### src/rtl/fp16_pkg.sv
// Shared binary16 field widths, constants, sequencer states and flag bit positions
// used by the FP16 add/subtract sequencer and its operand classifier.
package fp16_pkg;

  localparam int EXP_W = 5;
  localparam int MAN_W = 10;
  localparam int SIG_W = 14;

  localparam logic [EXP_W-1:0] EXP_MAX = 5'd31;

  localparam logic [15:0] FP16_QNAN = 16'h7E00;
  localparam logic [15:0] FP16_PINF = 16'h7C00;

  typedef enum logic [2:0] {
    IDLE,
    ALIGN,
    ADD,
    NORM,
    PACK,
    DONE
  } state_e;

  // Positions inside flags = {invalid, overflow, underflow, inexact}
  localparam int FLAG_INVALID   = 3;
  localparam int FLAG_OVERFLOW  = 2;
  localparam int FLAG_UNDERFLOW = 1;
  localparam int FLAG_INEXACT   = 0;

  typedef struct packed {
    logic is_nan;
    logic is_inf;
    logic is_zero;
    logic is_sub;
  } fp16_class_t;

endpackage

### src/rtl/fp16_classify.sv
// Combinational NaN/Inf/zero/subnormal decode of one binary16 magnitude.
// Subnormals report is_zero as well, since the sequencer flushes them.
module fp16_classify
  import fp16_pkg::*;
(
  input  logic [EXP_W+MAN_W-1:0] mag_i,
  output fp16_class_t            class_o
);

  logic [EXP_W-1:0] exp_f;
  logic             man_nz;

  assign exp_f  = mag_i[EXP_W+MAN_W-1:MAN_W];
  assign man_nz = |mag_i[MAN_W-1:0];

  always_comb begin
    class_o.is_nan  = (exp_f == EXP_MAX) && man_nz;
    class_o.is_inf  = (exp_f == EXP_MAX) && !man_nz;
    class_o.is_zero = (exp_f == '0);
    class_o.is_sub  = (exp_f == '0) && man_nz;
  end

endmodule

### src/rtl/fp16_addsub_sequencer.sv
// Multi-cycle binary16 add/subtract: accept, align, add, normalise, pack, one shift per cycle.
// Define FP16_ROUND_NEAREST_EN for round-to-nearest-even; otherwise results are truncated.
module fp16_addsub_sequencer
  import fp16_pkg::*;
#(
  parameter int unsigned ALIGN_CLAMP = 14,
  parameter logic [15:0] NAN_VALUE   = FP16_QNAN
) (
  input  logic        clk,
  input  logic        rst,
  input  logic        in_valid,
  output logic        in_ready,
  input  logic [15:0] op_a,
  input  logic [15:0] op_b,
  input  logic        sub,
  output logic        out_valid,
  input  logic        out_ready,
  output logic [15:0] result,
  output logic [3:0]  flags
);

  localparam logic [EXP_W-1:0] EXP_LAST = EXP_MAX - 5'd1;

  state_e             state_q;
  logic               in_ready_q;
  logic               out_valid_q;
  logic [15:0]        result_q;
  logic [3:0]         flags_q;
  logic               sign_q;
  logic               eff_sub_q;
  logic [EXP_W-1:0]   exp_q;
  logic [SIG_W-1:0]   big_q;
  logic [SIG_W-1:0]   small_q;
  logic [3:0]         shift_q;
  logic [SIG_W:0]     sum_q;

  fp16_class_t        cls_a;
  fp16_class_t        cls_b;
  logic               a_sign;
  logic               b_sign;
  logic [14:0]        a_mag;
  logic [14:0]        b_mag;
  logic               a_is_big;
  logic [14:0]        big_mag;
  logic [14:0]        small_mag;
  logic [EXP_W-1:0]   exp_diff;
  logic [3:0]         shift_init;
  logic               special;
  logic [15:0]        spec_res;
  logic [3:0]         spec_flags;
  logic               round_up;
  logic [EXP_W+MAN_W-1:0] rounded;

  assign a_sign = op_a[15];
  assign b_sign = op_b[15] ^ sub;
  assign a_mag  = op_a[14:0];
  assign b_mag  = op_b[14:0];

  fp16_classify u_class_a (.mag_i(a_mag), .class_o(cls_a));
  fp16_classify u_class_b (.mag_i(b_mag), .class_o(cls_b));

  assign a_is_big  = (a_mag >= b_mag);
  assign big_mag   = a_is_big ? a_mag : b_mag;
  assign small_mag = a_is_big ? b_mag : a_mag;
  assign exp_diff  = big_mag[14:10] - small_mag[14:10];
  assign shift_init = ({27'd0, exp_diff} > ALIGN_CLAMP) ? 4'(ALIGN_CLAMP) : exp_diff[3:0];

  // Special operands resolve straight from the inputs and skip the datapath.
  always_comb begin
    special    = 1'b1;
    spec_res   = '0;
    spec_flags = '0;
    spec_flags[FLAG_INEXACT] = cls_a.is_sub | cls_b.is_sub;
    if (cls_a.is_nan || cls_b.is_nan) begin
      spec_res = NAN_VALUE;
      spec_flags[FLAG_INVALID] = 1'b1;
    end else if (cls_a.is_inf && cls_b.is_inf) begin
      if (a_sign != b_sign) begin
        spec_res = NAN_VALUE;
        spec_flags[FLAG_INVALID] = 1'b1;
      end else begin
        spec_res = {a_sign, FP16_PINF[14:0]};
      end
    end else if (cls_a.is_inf) begin
      spec_res = {a_sign, a_mag};
    end else if (cls_b.is_inf) begin
      spec_res = {b_sign, b_mag};
    end else if (cls_a.is_zero && cls_b.is_zero) begin
      spec_res = {a_sign & b_sign, 15'd0};
    end else if (cls_a.is_zero) begin
      spec_res = {b_sign, b_mag};
    end else if (cls_b.is_zero) begin
      spec_res = {a_sign, a_mag};
    end else if ((a_mag == b_mag) && (a_sign != b_sign)) begin
      spec_res = '0;
    end else begin
      special = 1'b0;
    end
  end

  // A mantissa carry out of the rounding increment ripples into the exponent field.
  always_comb begin
`ifdef FP16_ROUND_NEAREST_EN
    round_up = sum_q[2] & (sum_q[1] | sum_q[0] | sum_q[3]);
`else
    round_up = 1'b0;
`endif
    rounded = {exp_q, sum_q[12:3]} + {{(EXP_W+MAN_W-1){1'b0}}, round_up};
  end

  always_ff @(posedge clk) begin
    if (rst) begin
      state_q     <= IDLE;
      in_ready_q  <= 1'b1;
      out_valid_q <= 1'b0;
      result_q    <= '0;
      flags_q     <= '0;
      sign_q      <= 1'b0;
      eff_sub_q   <= 1'b0;
      exp_q       <= '0;
      big_q       <= '0;
      small_q     <= '0;
      shift_q     <= '0;
      sum_q       <= '0;
    end else begin
      case (state_q)
        IDLE: begin
          if (in_valid) begin
            in_ready_q <= 1'b0;
            if (special) begin
              result_q    <= spec_res;
              flags_q     <= spec_flags;
              out_valid_q <= 1'b1;
              state_q     <= DONE;
            end else begin
              sign_q    <= a_is_big ? a_sign : b_sign;
              eff_sub_q <= a_sign ^ b_sign;
              exp_q     <= big_mag[14:10];
              big_q     <= {1'b1, big_mag[9:0], 3'b000};
              small_q   <= {1'b1, small_mag[9:0], 3'b000};
              shift_q   <= shift_init;
              flags_q   <= '0;
              state_q   <= ALIGN;
            end
          end
        end
        ALIGN: begin
          if (shift_q == 4'd0) begin
            state_q <= ADD;
          end else begin
            small_q <= {1'b0, small_q[SIG_W-1:2], small_q[1] | small_q[0]};
            shift_q <= shift_q - 4'd1;
          end
        end
        ADD: begin
          sum_q   <= eff_sub_q ? ({1'b0, big_q} - {1'b0, small_q})
                               : ({1'b0, big_q} + {1'b0, small_q});
          state_q <= NORM;
        end
        NORM: begin
          if (sum_q[SIG_W]) begin
            sum_q <= {1'b0, sum_q[SIG_W:2], sum_q[1] | sum_q[0]};
            if (exp_q == EXP_LAST) begin
              result_q    <= {sign_q, FP16_PINF[14:0]};
              flags_q     <= 4'b0101;
              out_valid_q <= 1'b1;
              state_q     <= DONE;
            end else begin
              exp_q   <= exp_q + 5'd1;
              state_q <= PACK;
            end
          end else if (!sum_q[SIG_W-1]) begin
            sum_q <= {sum_q[SIG_W-1:0], 1'b0};
            if (exp_q == 5'd1) begin
              result_q    <= {sign_q, 15'd0};
              flags_q     <= 4'b0011;
              out_valid_q <= 1'b1;
              state_q     <= DONE;
            end else begin
              exp_q <= exp_q - 5'd1;
              if (sum_q[SIG_W-2]) begin
                state_q <= PACK;
              end
            end
          end else begin
            state_q <= PACK;
          end
        end
        PACK: begin
          if (rounded[14:10] == EXP_MAX) begin
            result_q <= {sign_q, FP16_PINF[14:0]};
            flags_q  <= 4'b0101;
          end else begin
            result_q <= {sign_q, rounded};
            flags_q  <= {3'b000, |sum_q[2:0]};
          end
          out_valid_q <= 1'b1;
          state_q     <= DONE;
        end
        DONE: begin
          if (out_ready) begin
            out_valid_q <= 1'b0;
            in_ready_q  <= 1'b1;
            state_q     <= IDLE;
          end
        end
        default: begin
          state_q     <= IDLE;
          in_ready_q  <= 1'b1;
          out_valid_q <= 1'b0;
        end
      endcase
    end
  end

  assign in_ready  = in_ready_q;
  assign out_valid = out_valid_q;
  assign result    = result_q;
  assign flags     = flags_q;

endmodule

### config.mk
export PLATFORM = ihp-sg13g2
export DESIGN_NAME = fp16_addsub_sequencer
export DESIGN_NICKNAME = d
export VERILOG_FILES = /design/src/rtl/fp16_pkg.sv /design/src/rtl/fp16_classify.sv /design/src/rtl/fp16_addsub_sequencer.sv
export SDC_FILE = /design/constraint.sdc
export NUM_CORES = 1
export LEC_CHECK = 0
export ABC_AREA = 1
export BUFFER_PORTS_ARGS = -buffer_cell sg13g2_buf_2
export CAP_MARGIN = 15
export CORE_UTILIZATION = 45
export CTS_CLUSTER_SIZE = 4
export DETAILED_ROUTE_END_ITERATION = 10
export PLACE_DENSITY = 0.71
export SLEW_MARGIN = 30
export SYNTH_ARGS = -nofsm -noshare
export SYNTH_HDL_FRONTEND = slang
export SYNTH_SLANG_ARGS = --single-unit
### constraint.sdc
create_clock -name clk -period 3.5 [get_ports clk]
set_input_delay 0 -clock clk [delete_from_list [all_inputs] [get_ports clk]]
set_output_delay 0 -clock clk [all_outputs]
set_load 0.03 [all_outputs]
**Yosys cells after proc, flatten, opt, wreduce, memory -nomap -nowiden**

Index checks and enable logic that the tools add are counted.
W data, S select, Z words.

- Add/sub/neg operators: 6
- Magnitude comparators: 2
- Eq/ne operators: 24
- Multiplexer cells: 79
- Bitwise gates (word level): 9
- Reduce and logical (&&, ||, !) cells: 34

Operators by type and width:

| cell | count |
|---|---|
| $mux W16 | 14 |
| $mux W14 | 5 |
| $mux W15 | 4 |
| $pmux W16 S3 | 1 |
| $mux W4 | 10 |
| $mux W5 | 6 |
| $pmux W15 S2 | 1 |
| $pmux W14 S2 | 1 |
| $mux W3 | 9 |
| $mux W1 | 22 |
| $eq A5 B5 Y1 const B | 4 |
| $reduce_or A10 Y1 | 2 |
| $pmux W3 S6 | 1 |
| $add A14 B14 Y15 | 1 |
| $eq A15 B15 Y1 | 1 |
| $ge A15 B15 Y1 | 1 |
| $ne A3 B3 Y1 const B | 5 |
| $sub A14 B14 Y15 | 1 |
| $ne A2 B2 Y1 const B | 6 |
| $pmux W4 S3 | 1 |
| $reduce_and A6 Y1 | 2 |
| $logic_not A5 Y1 | 2 |
| $pmux W5 S2 | 1 |
| $logic_and A1 B1 Y1 | 9 |
| 32 further kinds | 44 |

- Bits in registers: 76
- Input bits: 37
- Output and inout port bits: 22
- Logic and storage cells: 167

**Logic depth before layout (Yosys ltp)**

Gate-level depths: netlist of run 1.

- Depth after elaboration: 14
- Gate-level depth with buffers: 27

**Hierarchy**

A second synthesis of run 1 with hierarchy kept.

- Cells, all modules: 897
- Area, all modules: 10909.5 um^2

Modules (own cells, without submodules):

| module | times used | cells an instance | area each (um^2) | seq. area each (um^2) |
|---|---|---|---|---|
| fp16_addsub_sequencer | 1 | 853 | 10521.2 | 3723.1 |
| fp16_classify | 2 | 22 | 194.1 | 0.0 |

**Least setup slack after synthesis of run 1**

OpenSTA, ideal clock, no wires.

- Path type: flip-flop to flip-flop
- Start point: register big_q[4]
- End point: register sum_q[13]
- Library setup time: 0.126 ns
- Arrival time: 1.467 ns
- Setup slack: 1.907 ns
- Stages on the path, launching flop included: 26
- Buffers on the path: 0
- Clock period less this slack: 1.593 ns
- Path through: dfrbpq_1 inv_1 nand2_1 nand2_2 a21oi_1 o21ai_1 nand2b_1 nand2_1 nand2_1 nand2_1 nand2b_1 nand2_1 nand2_1 nand2_1 nand2b_1 nand2_1 nand2_1 nand2_1 nand2_1 nand2_1 nand2_1 nand2_1 nand2_1 nand3_1 nand2_1 a21oi_1

- Cells in the longest elaborated chain, start to end: 3

RTL lines:

| item | line | RTL |
|---|---|---|
| from (decl) | fp16_addsub_sequencer.sv:32 | `logic [SIG_W-1:0] big_q;` |
| from (signal assigned) | fp16_addsub_sequencer.sv:139 | `big_q <= {1'b1, big_mag[9:0], 3'b000};` |
| $add A14 B14 Y15 or $sub A14 B14 Y15 (tied branches) | fp16_addsub_sequencer.sv:157, fp16_addsub_sequencer.sv:156 |  |
| $mux W15 * | fp16_addsub_sequencer.sv:156 | `sum_q <= eff_sub_q ? ({1'b0, big_q} - {1'b0, small_q})` |
| $pmux W15 S2 * | fp16_addsub_sequencer.sv:126 | `case (state_q)` |
| to (signal assigned) | fp16_addsub_sequencer.sv:156 |  |
| to (signal assigned) | fp16_addsub_sequencer.sv:162 | `sum_q <= {1'b0, sum_q[SIG_W:2], sum_q[1] \| sum_q[0]};` |
| to (signal assigned) | fp16_addsub_sequencer.sv:173 | `sum_q <= {sum_q[SIG_W-1:0], 1'b0};` |
| to (decl) | fp16_addsub_sequencer.sv:35 | `logic [SIG_W:0] sum_q;` |

Every way passes the cells marked *; elsewhere a longest branch is shown, timed or not.
A chain may end at the register's enable or synchronous reset.

**Final worst setup path of run 1**

- Start point: input op_b[9]
- End point: register big_q[5]

- Cells in the longest elaborated chain, start to end: 12

RTL lines:

| item | line | RTL |
|---|---|---|
| from (decl) | fp16_addsub_sequencer.sv:14 | `input logic [15:0] op_b,` |
| $eq A15 B15 Y1 | fp16_addsub_sequencer.sv:94 | `end else if ((a_mag == b_mag) && (a_sign != b_sign)) begin` |
| $logic_and A1 B1 Y1 | fp16_addsub_sequencer.sv:94 |  |
| $mux W1 | fp16_addsub_sequencer.sv:94 |  |
| $mux W1 | fp16_addsub_sequencer.sv:92 | `end else if (cls_b.is_zero) begin` |
| $mux W1 | fp16_addsub_sequencer.sv:90 | `end else if (cls_a.is_zero) begin` |
| $mux W1 | fp16_addsub_sequencer.sv:88 | `end else if (cls_a.is_zero && cls_b.is_zero) begin` |
| $mux W1 | fp16_addsub_sequencer.sv:86 | `end else if (cls_b.is_inf) begin` |
| $mux W1 | fp16_addsub_sequencer.sv:84 | `end else if (cls_a.is_inf) begin` |
| $mux W1 | fp16_addsub_sequencer.sv:77 | `end else if (cls_a.is_inf && cls_b.is_inf) begin` |
| $mux W1 | fp16_addsub_sequencer.sv:74 | `if (cls_a.is_nan \|\| cls_b.is_nan) begin` |
| $not A1 Y1 (no line) | n/a |  |
| $reduce_and A3 Y1 (no line) | n/a |  |

Parallel ways exist; a longest one is shown, timed or not.

==> run metrics, run 1 <==
outcome=finished with violations; failing checks=max-fanout violations; Seq/Total Area, Yosys=0.355; Post-Place Cells=1,008; DR vias=6,360; latest clock arrival within the worst-skew pair=~0.30 ns; Routed Metal2 length=12,700 um; DRT iter0 DRCs=around 360; initial core utilization=0.456; kind of start point of the critical path=primary input; H-tree levels=4; post-CTS sizing=0; Synth Warn #=1; global-route wire length before repair=between 30,000 and 40,000 um; Die W=188 um; tap cells=0; WS Path Type=in -> reg; Mean Syn Cell Area=12.1 um2; CTS tree=done; RSZ-0062 raised after global routing=no; die height=between 150 and 200 um; worst-margin pin slew=0.424 ns; Unique masters post-synth=30; Num CTS Buffers=17; # DRC=0; ANT cells=0; ys flop type=dfrbpq_1; Critical Path Fanout Max=8; Netlist Area Pre-Place=10,500 um2; vias in the first global route=6,324; boundary pin count=59; setup TNS=0 ns; Final #Nets=approximately 1,100; final hold violations=0; Metal4 wire len=1050 um; FF+latch count, synth=76; Simple-Gate Fraction of Synth Area=0.293; cells after synthesis=between 800 and 900; Routed Metal3 length=around 11,000 um; Tcrit/Tclk final=0.741; max cap viols=0; std cell rows=40; Slew Limit Fails=0; Required @ worst endpoint=3.68 ns; Fillers=around 1,400; Place WS=1.30 ns; CTS sink cnt=76; root buffer cell=buf_8; IO Port Bufs=a little under 60; clock buffer depth=2; Layout area overhead=21.9%; Post-CTS Setup Inserts=0; drt total wl=24,600 um; Clock transition at path regs=0.03 ns; final setup vio count=0; CP endpoint kind=flop; GRT Util Overall=0.0947; Detailed Routing Iterations Pass 1=4; post-synthesis mux area share=0; final non-filler cell total=1,054; crit path DAT=2.77 ns; XOR/XNOR Fraction of Synth Area=0.0138; Worst Clk Skew=0.0135 ns; Final Power=4.42 mW; drt wl/cell=23.3 um; leakage=just under 700 nW; f_max=386 MHz; Antenna Violating Nets Remaining=0; fin crit period=2.59 ns; largest net degree at the start of global routing=17; Core Area=about 23,000 um2; Hold Crit Class=in -> reg; compound-cell area share of the yosys netlist=0.249; hold buffers post-CTS=24; via/cell ratio=6.03; IR Drop Worst-Case VDD=0.00626 V; PD cells=346 nW/um2; max-fanout violation count=1; dpl hpwl=between 15,000 and 20,000 um; ratio of cells with drive above 1 in the final layout=0.0968; Max-slew headroom=0.831; placer's final routability congestion estimate=between 0.5 and 0.6; Final Core Density=0.555; die footprint=35,200 um2; initial antenna violation count=0; final setup margin=0.906 ns; largest family of logic cells by synthesized area=simple AND/OR/NAND/NOR gates; Overflow after GRT=0
[worst max-delay path, stage by stage]
cell	delay, ns
dlygate4sd3_1	0.34
buf_2	0.12
nor2b_1	0.06
nand3b_1	0.16
nor4_1	0.26
nand2_1	0.10
o21ai_1	0.25
nor2_1	0.21
inv_2	0.08
buf_1	0.18
buf_1	0.21
buf_1	0.17
a21oi_1	0.06
a221oi_1	0.15
dlygate4sd3_1	0.41
[final timing paths]
check | cells after the start | end | from | slack [ns]
worst max register to register | 11 | big_q[5]$_SDFFE_PP0P_ | state_q[1]$_SDFFE_PP0P_ | 1.13
worst max-delay path | 15 | big_q[5]$_SDFFE_PP0P_ | op_b[9] | 0.91
worst min register to register | 2 | out_valid$_SDFFE_PP0P_ | out_valid$_SDFFE_PP0P_ | 0.30
worst min-delay path | 3 | exp_q[3]$_SDFFE_PP0P_ | op_b[13] | 0.006
[metal layers]
layer,up-vias,GRT usage,part of all wire
Metal5,-,0,0.00033
Metal2,2848,0.238,0.52
Metal4,2,0.00164,0.043
Metal1,3301,-,-
Metal3,209,0.150,0.44
[stage by stage]
step	area (um2)	hold WS, ns
2_1_floorplan	11000	0.111
3_3_place_gp	11600	0.205
3_5_place_dp	11600	0.206
4_1_cts	12800	0.00974
5_1_grt	12800	0.0178
6_report	12800	0.00628
[kinds of logic (layout without fill, tap and decap cells)]
logic type,after synthesis,in the layout
other cells,1,76
compound gates,257,257
simple gates,370,370
xor+xnor,10,10
flops,76,76
buf+inv,151,265
[registers in the layout (all words and copies together) (netlist names)]
register   flops
in_ready       1
shift_q        4
out_valid      1
sum_q         15
state_q        3
eff_sub_q      1
small_q       14
flags          4
big_q         11
exp_q          5
sign_q         1
result        16
[synthesized netlist by cell type (all sizes together) (3+ instances only)]
| library cell | number | share of area |
|---|---|---|
| a22oi | 28 | 0.029 |
| a221oi | 34 | 0.047 |
| xor2 | 3 | 0.0042 |
| nor2 | 118 | 0.083 |
| and2 | 3 | 0.0026 |
| a21oi | 113 | 0.098 |
| nor4 | 8 | 0.0093 |
| nor2b | 12 | 0.010 |
| o21ai | 71 | 0.061 |
| dfrbpq | 76 | 0.36 |
| nand3b | 9 | 0.011 |
| nand4 | 9 | 0.0093 |
| nand3 | 50 | 0.043 |
| nor3 | 11 | 0.0095 |
| inv | 109 | 0.057 |
| nand2 | 130 | 0.096 |
| nand2b | 18 | 0.016 |
| xnor2 | 7 | 0.0097 |
| buf | 42 | 0.032 |
| a21o | 11 | 0.013 |
[final cells by class]
cell class	instances	area (um2)	area share
Timing Repair Buffer	135	1310	0.103
Clock inverter	4	21.8	0.00170
Sequential cell	76	3720	0.291
Clock buffer	17	749	0.0586
Inverter	109	601	0.0470
Multi-Input combinational cell	637	5820	0.455
Tie cell	76	552	0.0432
[placed cells by master, fill, tap and decap left out, types with 11 or more instances in the layout]
cell type	count
nor2_1	114
nand2_1	113
a21oi_1	113
inv_1	109
dfrbpq_1	76
tiehi	76
o21ai_1	71
buf_2	58
buf_1	52
nand3_1	50
a221oi_1	34
a22oi_1	28
dlygate4sd3_1	25
nand2_2	17
nand2b_1	17
buf_16	16
nor2b_1	12
nor3_1	11
a21o_1	11
[power breakdown]
| part | internal [mW] | switching [mW] | total (mW) |
|---|---|---|---|
| sequential | 1.62 | 0.154 | 1.78 |
| clock | 0.687 | 0.296 | 0.983 |
| combinational | 0.586 | 1.07 | 1.66 |
| total | 2.90 | 1.52 | 4.42 |
No activity file was read; power rests on OpenSTA's default activity.
==> run 2, diff against run 1 <==
ABC_AREA = 0   (was 1)
PLACE_DENSITY = 0.72   (was 0.71)
clock period = 2.3 ns   (was 3.5 ns; I/O delays follow)
==> run metrics, run 2 <==
Slew Limit Fails=0 (unchanged); count leader, synth=nor2_1; initial antenna violation count=0 (unchanged); failing checks=max-fanout violations; final hold violations=0 (unchanged); post-CTS sizing=0 (unchanged); std cell rows=43 (+7.5%); ys flop type=dfrbpq_1; Place WS=0.365 ns (-0.932 ns); final setup margin=0.430 ns (-0.476 ns); Final Core Density=0.504 (-0.0512); DRT iter0 DRCs=482 (+34%); global routing's busiest layer=Metal2; H-tree levels=4 (unchanged); global-route wire length before repair=41,800 um (+6.5%); f_max=535 MHz; Post-CTS Setup Inserts=0 (unchanged); CP endpoint kind=flop; clock buffer depth=2 (unchanged); Tcrit/Tclk final=0.813; drt wl/cell=25.7 um (+10%); Detailed Routing Iterations Pass 1=4 (unchanged); worst-margin pin slew=0.425 ns (+0.000827 ns); IO Port Bufs=58 (unchanged); Netlist Area Pre-Place=12,300 um2 (+17%); # DRC=0 (unchanged); boundary pin count=59 (unchanged); placer's final routability congestion estimate=0.506 (-8.8%); post-synth top area cell=dfrbpq_1; die height=200 um (+6.7%); drt total wl=26,900 um (+9.7%); Clock transition at path regs=0.03 ns (about the same); vias in the first global route=6,624 (+4.7%); tap cells=0 (unchanged); post-synth top area share=0.303 (-0.0520); DP Area=12,700 um2 (+9.4%); Worst Clk Skew=0.00688 ns (-0.00661 ns); GR Layer Usage Metal4=0 (-0.00164); commonest cells after routing, fill and taps aside=nor2_1 (105), a21oi_1 (87), dfrbpq_1 (76), tiehi (76), buf_1 (68); max-fanout violation count=1 (unchanged); Unique masters post-synth=40 (+33%); via/cell ratio=6.43 (+6.5%); max cap viols=0 (unchanged); Hold Crit Class=in -> reg; Post-synth top cells=nor2_1 (105), a21oi_1 (87), dfrbpq_1 (76); root buffer cell=buf_8; Mean Syn Cell Area=13.3 um2 (+9.4%); design area=13,500 um2 (+5.6%); RSZ-0062 raised after global routing=no; Fillers=1,648 (+20%); dpl hpwl=21,300 um (+8.3%); Synth Warn #=1 (unchanged); hold buffers post-CTS=2 (-92%); leakage=881 nW (+27%); outcome=finished with violations; Required @ worst endpoint=2.48 ns (-1.20 ns); Num CTS Buffers=17 (unchanged); DR vias=6,731 (+5.8%); Overflow after GRT=0 (unchanged); Synth area leaders=dfrbpq_1 (30%), a221oi_1 (6.5%), a21oi_1 (6.4%), nor2_1 (6.2%), o21ai_1 (4.7%); fin crit period=~1.9 ns; Die W=200 um (+6.7%); kind of start point of the critical path=flop; final setup vio count=0 (unchanged); Metal3 Use GR=0.145 (-0.00454); CTS tree=done; cells after synthesis=926 (+7.1%); setup TNS=0 ns (unchanged); GRT Util Overall=0.0899 (-0.00479); WS Path Type=reg -> reg; area of the multi-input gates=7120 um2 (+22%); FF+latch count, synth=76 (unchanged); Max-slew headroom=0.831 (about the same); number of flip-flops under the largest register name=16 (unchanged); Core Area=26,800 um2 (+16%); latest clock arrival within the worst-skew pair=0.30 ns (about the same); PD cells=442 nW/um2 (+28%); ratio of cells with drive above 1 in the final layout=0.115 (+0.0178); CTS sink cnt=76 (unchanged); initial core utilization=0.459 (+0.00328); IR Drop Worst-Case VDD=0.0104 V (+66%); largest net degree at the start of global routing=17 (unchanged); most common cell after layout, fill and taps aside=nor2_1; die footprint=40,100 um2 (+14%); crit path DAT=2.05 ns (-0.72 ns); sequential cell area=3720 um2 (unchanged); Antenna Violating Nets Remaining=0 (unchanged); ANT cells=0 (unchanged); Final #Nets=1,082 (-0.64%); Seq/Total Area, Yosys=0.303 (-0.0520); Critical Path Fanout Max=8 (unchanged); Metal2 Track Usage GR=0.222 (-0.0154); Layout area overhead=9.87%
-- run 2: cell families (layout without fill, tap and decap cells) --
group / count (synthesis) / after routing / synth area share
XOR/XNOR: 33 / 33 / 0.0390
AND/OR/NAND/NOR: 388 / 388 / 0.279
other: 1 / 76 / 0.000591
buffers and inverters: 150 / 196 / 0.117
AO/OA/AOI/OAI: 249 / 249 / 0.218
multiplexers: 29 / 29 / 0.0429
flip-flops: 76 / 76 / 0.303
-- run 2: power by group --
part	switching [mW]	total, mW	internal [mW]
clock	0.464	1.51	1.05
sequential	0.229	2.44	2.21
combinational	1.25	2.02	0.768
total	1.94	5.96	4.02
-- run 2: worst paths after layout --
path	startpoint	end	slack, ns	cells past startpoint
worst min-delay path	op_b[11]	shift_q[0]$_SDFFE_PP0P_	0.03	4
worst max-delay path	exp_q[1]$_SDFFE_PP0P_	result[4]$_SDFFE_PP0P_	0.43	11
worst max register to register	exp_q[1]$_SDFFE_PP0P_	result[4]$_SDFFE_PP0P_	0.43	11
worst min register to register	flags[1]$_SDFFE_PP0P_	flags[1]$_SDFFE_PP0P_	0.30	2
-- run 2: final cells by class --
class / count / share of cell area
repair buffers: 130 / 0.0797
multi-input cells: 699 / 0.528
inverters: 45 / 0.0187
clock buffers: 17 / 0.0555
tie cells: 76 / 0.0409
flip-flops and latches: 76 / 0.276
clock inverters: 4 / 0.00161
-- run 2: metal layers --
layer	vias to the layer above	wire (um)
Metal1	3430	-
Metal2	3094	13700
Metal3	207	12100
Metal4	0	1150
Metal5	-	0
-- run 2: through the flow --
stage / cells / total power [mW] / hold slack (ns)
4_1_cts: 1047 / 5.96 / 0.0134
3_3_place_gp: 1024 / 4.40 / 0.238
2_1_floorplan: 1001 / 4.09 / 0.171
5_1_grt: 1047 / 6.27 / 0.0320
3_5_place_dp: 1024 / 4.43 / 0.240
6_report: 1047 / 5.96 / 0.0292
-- run 2: critical path, cell delays in order (launching register included) --
cell and delay (ns):
dfrbpq_1 0.24, nor4_1 0.24, nand2_1 0.14, nor3_1 0.12, or3_1 0.15, and2_1 0.18
nand2_2 0.18, buf_1 0.15, buf_1 0.17, nor2_2 0.08, a21oi_1 0.05, nor2_2 0.05
==> run 3, diff against run 2 <==
clock period = 1.6 ns   (was 2.3 ns; I/O delays follow)
==> run metrics, run 3 (synthesis gave the netlist of run 2 again) <==
DR vias=6,976 (+3.6%); global-route wire length before repair=43,300 um (+3.5%); drt wl/cell=24.9 um (-3.1%); most common cell after layout, fill and taps aside=buf_1; die height=200 um (unchanged); CP max stage cell=dfrbpq_2; Post-Place Cells=1,081 (+5.6%); drt total wl=27,900 um (+3.6%); power share of the combinational group=0.369 (+0.031); std cell rows=43 (unchanged); internal power=6.05 mW (+50%); CP endpoint kind=flop; ratio of cells with drive above 1 in the final layout=0.138 (+0.0238); Top Metal Used=Metal5; switching power share of the total=0.324 (-0.00186); Hold WS=0.0258 ns (-0.00341 ns); via/cell ratio=6.23 (-3.1%); vias in the first global route=6,871 (+3.7%); die footprint=40,100 um2 (unchanged); Layout area overhead=16.0%; clock buffer depth=2 (unchanged); Core Area=26,800 um2 (unchanged); Worst R2R Path Depth=11 (unchanged); DRT iter0 DRCs=418 (-13%); Tcrit/Tclk final=1.04 (+0.232); Worst Clk Skew=0.00657 ns (-0.000309 ns); GRT Util Overall=0.0935 (+0.00360); DP Area=13,200 um2 (+4.0%); Hold Crit Class=in -> reg; Die W=200 um (unchanged); worst-margin pin slew=0.350 ns (-0.0748 ns); H-tree levels=4 (unchanged); CTS sink cnt=76 (unchanged); Detailed Routing Iterations Pass 1=5 (+1); Required @ worst endpoint=1.75 ns (-0.73 ns); commonest cells after routing, fill and taps aside=buf_1 (119), nor2_1 (105), a21oi_1 (86); Slew Limit Fails=0 (unchanged); Num CTS Buffers=17 (unchanged); leakage=849 nW (-3.7%); Max-slew headroom=0.860 (+0.0298); Fillers=1,595 (-3.2%); latest clock arrival within the worst-skew pair=0.30 ns (about the same); Final #Nets=1,155 (+6.7%); RSZ-0062 raised after global routing=yes; # DRC=0 (unchanged); IR Drop Worst-Case VDD=0.0142 V (+37%); outcome=finished with violations; WHS Path Cells=3 (-1); kind of start point of the critical path=flop; PD cells=628 nW/um2 (+42%); Clock transition at path regs=0.03 ns (about the same); final setup vio count=4 (+4); final setup margin=-0.0713 ns (-0.502 ns); critical path's largest stage delay=0.20 ns (-0.04 ns); Overflow after GRT=0 (unchanged); dpl hpwl=22,200 um (+3.9%); placer's final routability congestion estimate=0.512 (+1.4%); setup TNS=-0.207 ns (-0.207 ns); final non-filler cell total=1,120 (+7.0%); Routed Metal3 length=12,300 um (+1.2%); root buffer cell=buf_8; fin crit period=1.67 ns (-0.198 ns); CTS tree=done; max cap viols=0 (unchanged); f_max=598 MHz (+12%); boundary pin count=59 (unchanged); clock group share of total power=0.242 (-0.011); initial core utilization=0.459 (unchanged); Metal4 wire len=1560 um (+36%); largest net degree at the start of global routing=17 (unchanged); Routed Metal2 length=14,000 um (+2.7%); initial antenna violation count=0 (unchanged); Critical Path Fanout Max=4 (-4); max-fanout violation count=1 (unchanged); crit path DAT=1.82 ns (-0.23 ns); ANT cells=0 (unchanged); crit path cell chain=buf_8, nor2b_2, nor4_2, a221oi_1, o21ai_1, buf_2, o21ai_1, a21oi_1, a21oi_2, xnor2_1, a221oi_1; final hold violations=0 (unchanged); failing checks=max-fanout violations, negative setup slack; sequential share of power=0.389 (-0.019); tap cells=0 (unchanged); NetSw=2.90 mW (+49%); IO Port Bufs=58 (unchanged); number of flip-flops under the largest register name=16 (unchanged); Antenna Violating Nets Remaining=0 (unchanged); design area=14,200 um2 (+5.5%); WS Path Type=reg -> reg
-- run 3: cell types whose count changed in the layout (fill, tap and decap cells not counted), moves of 8 or more --
cell / delta
dfrbpq_2: +8
buf_2: +12
dfrbpq_1: -8
buf_8: +9
buf_1: +51
-- run 3: path summary, 6_finish.rpt --
check	slack, ns	endpoint	startpoint
max	-0.07	sum_q[12]$_SDFFE_PP0P_	small_q[4]$_SDFFE_PP0P_
min	0.03	state_q[0]$_SDFFE_PP0P_	in_valid
max reg2reg	-0.07	sum_q[12]$_SDFFE_PP0P_	small_q[4]$_SDFFE_PP0P_
min reg2reg	0.30	sign_q$_SDFFE_PP0P_	sign_q$_SDFFE_PP0P_
-- run 3: routing by layer --
| metal | up-vias | GRT usage |
|---|---|---|
| Metal1 | 3587 | - |
| Metal5 | - | 0 |
| Metal2 | 3138 | 0.229 |
| Metal4 | 3 | 0.00188 |
| Metal3 | 248 | 0.151 |
-- run 3: what timing repair did --
item / in CTS / in global routing
pin swaps: 15 / 21
hold buffers: 3 / 0
endpoints found under the hold margin: 3 / 0
gates resized for setup: 12 / 14
setup buffers: 10 / 12
setup endpoints to repair: 4 / 50
-- run 3: power groups by stage --
| stage | logic (mW) | clock network (mW) | registers [mW] |
|---|---|---|---|
| after detailed placement | 3.10 | 0 | 3.48 |
| after global routing | 3.63 | 2.29 | 3.52 |
| after CTS | 3.18 | 2.21 | 3.47 |
| after floorplan | 2.50 | 0 | 3.38 |
| final | 3.30 | 2.17 | 3.48 |
| after global placement | 3.05 | 0 | 3.47 |
-- run 3: metrics by stage --
| step | power, mW | utilization | worst slack (ns) |
|---|---|---|---|
| 5_1_grt | 9.44 | 0.532 | -0.195 |
| 3_5_place_dp | 6.58 | 0.493 | -0.0751 |
| 3_3_place_gp | 6.52 | 0.493 | -0.00515 |
| 2_1_floorplan | 5.89 | - | 0.0645 |
| 4_1_cts | 8.85 | 0.528 | -0.00444 |
| 6_report | 8.95 | 0.532 | -0.0713 |
-- run 3: layout make-up --
| class | count | area (um2) | area share |
|---|---|---|---|
| Clock inverter | 4 | 21.8 | 0.00153 |
| Clock buffer | 17 | 749 | 0.0526 |
| Tie cell | 76 | 552 | 0.0387 |
| Timing Repair Buffer | 203 | 1780 | 0.125 |
| Sequential cell | 76 | 3740 | 0.262 |
| Inverter | 45 | 254 | 0.0178 |
| Multi-Input combinational cell | 699 | 7140 | 0.502 |
-- run 3: worst max-delay path: cells and delay by family, from the launching register on --
kind	cells	cell delay, ns
xor+xnor	1	0.12
compound gates	6	0.75
flops	1	0.20
buf+inv	2	0.20
simple gates	2	0.25
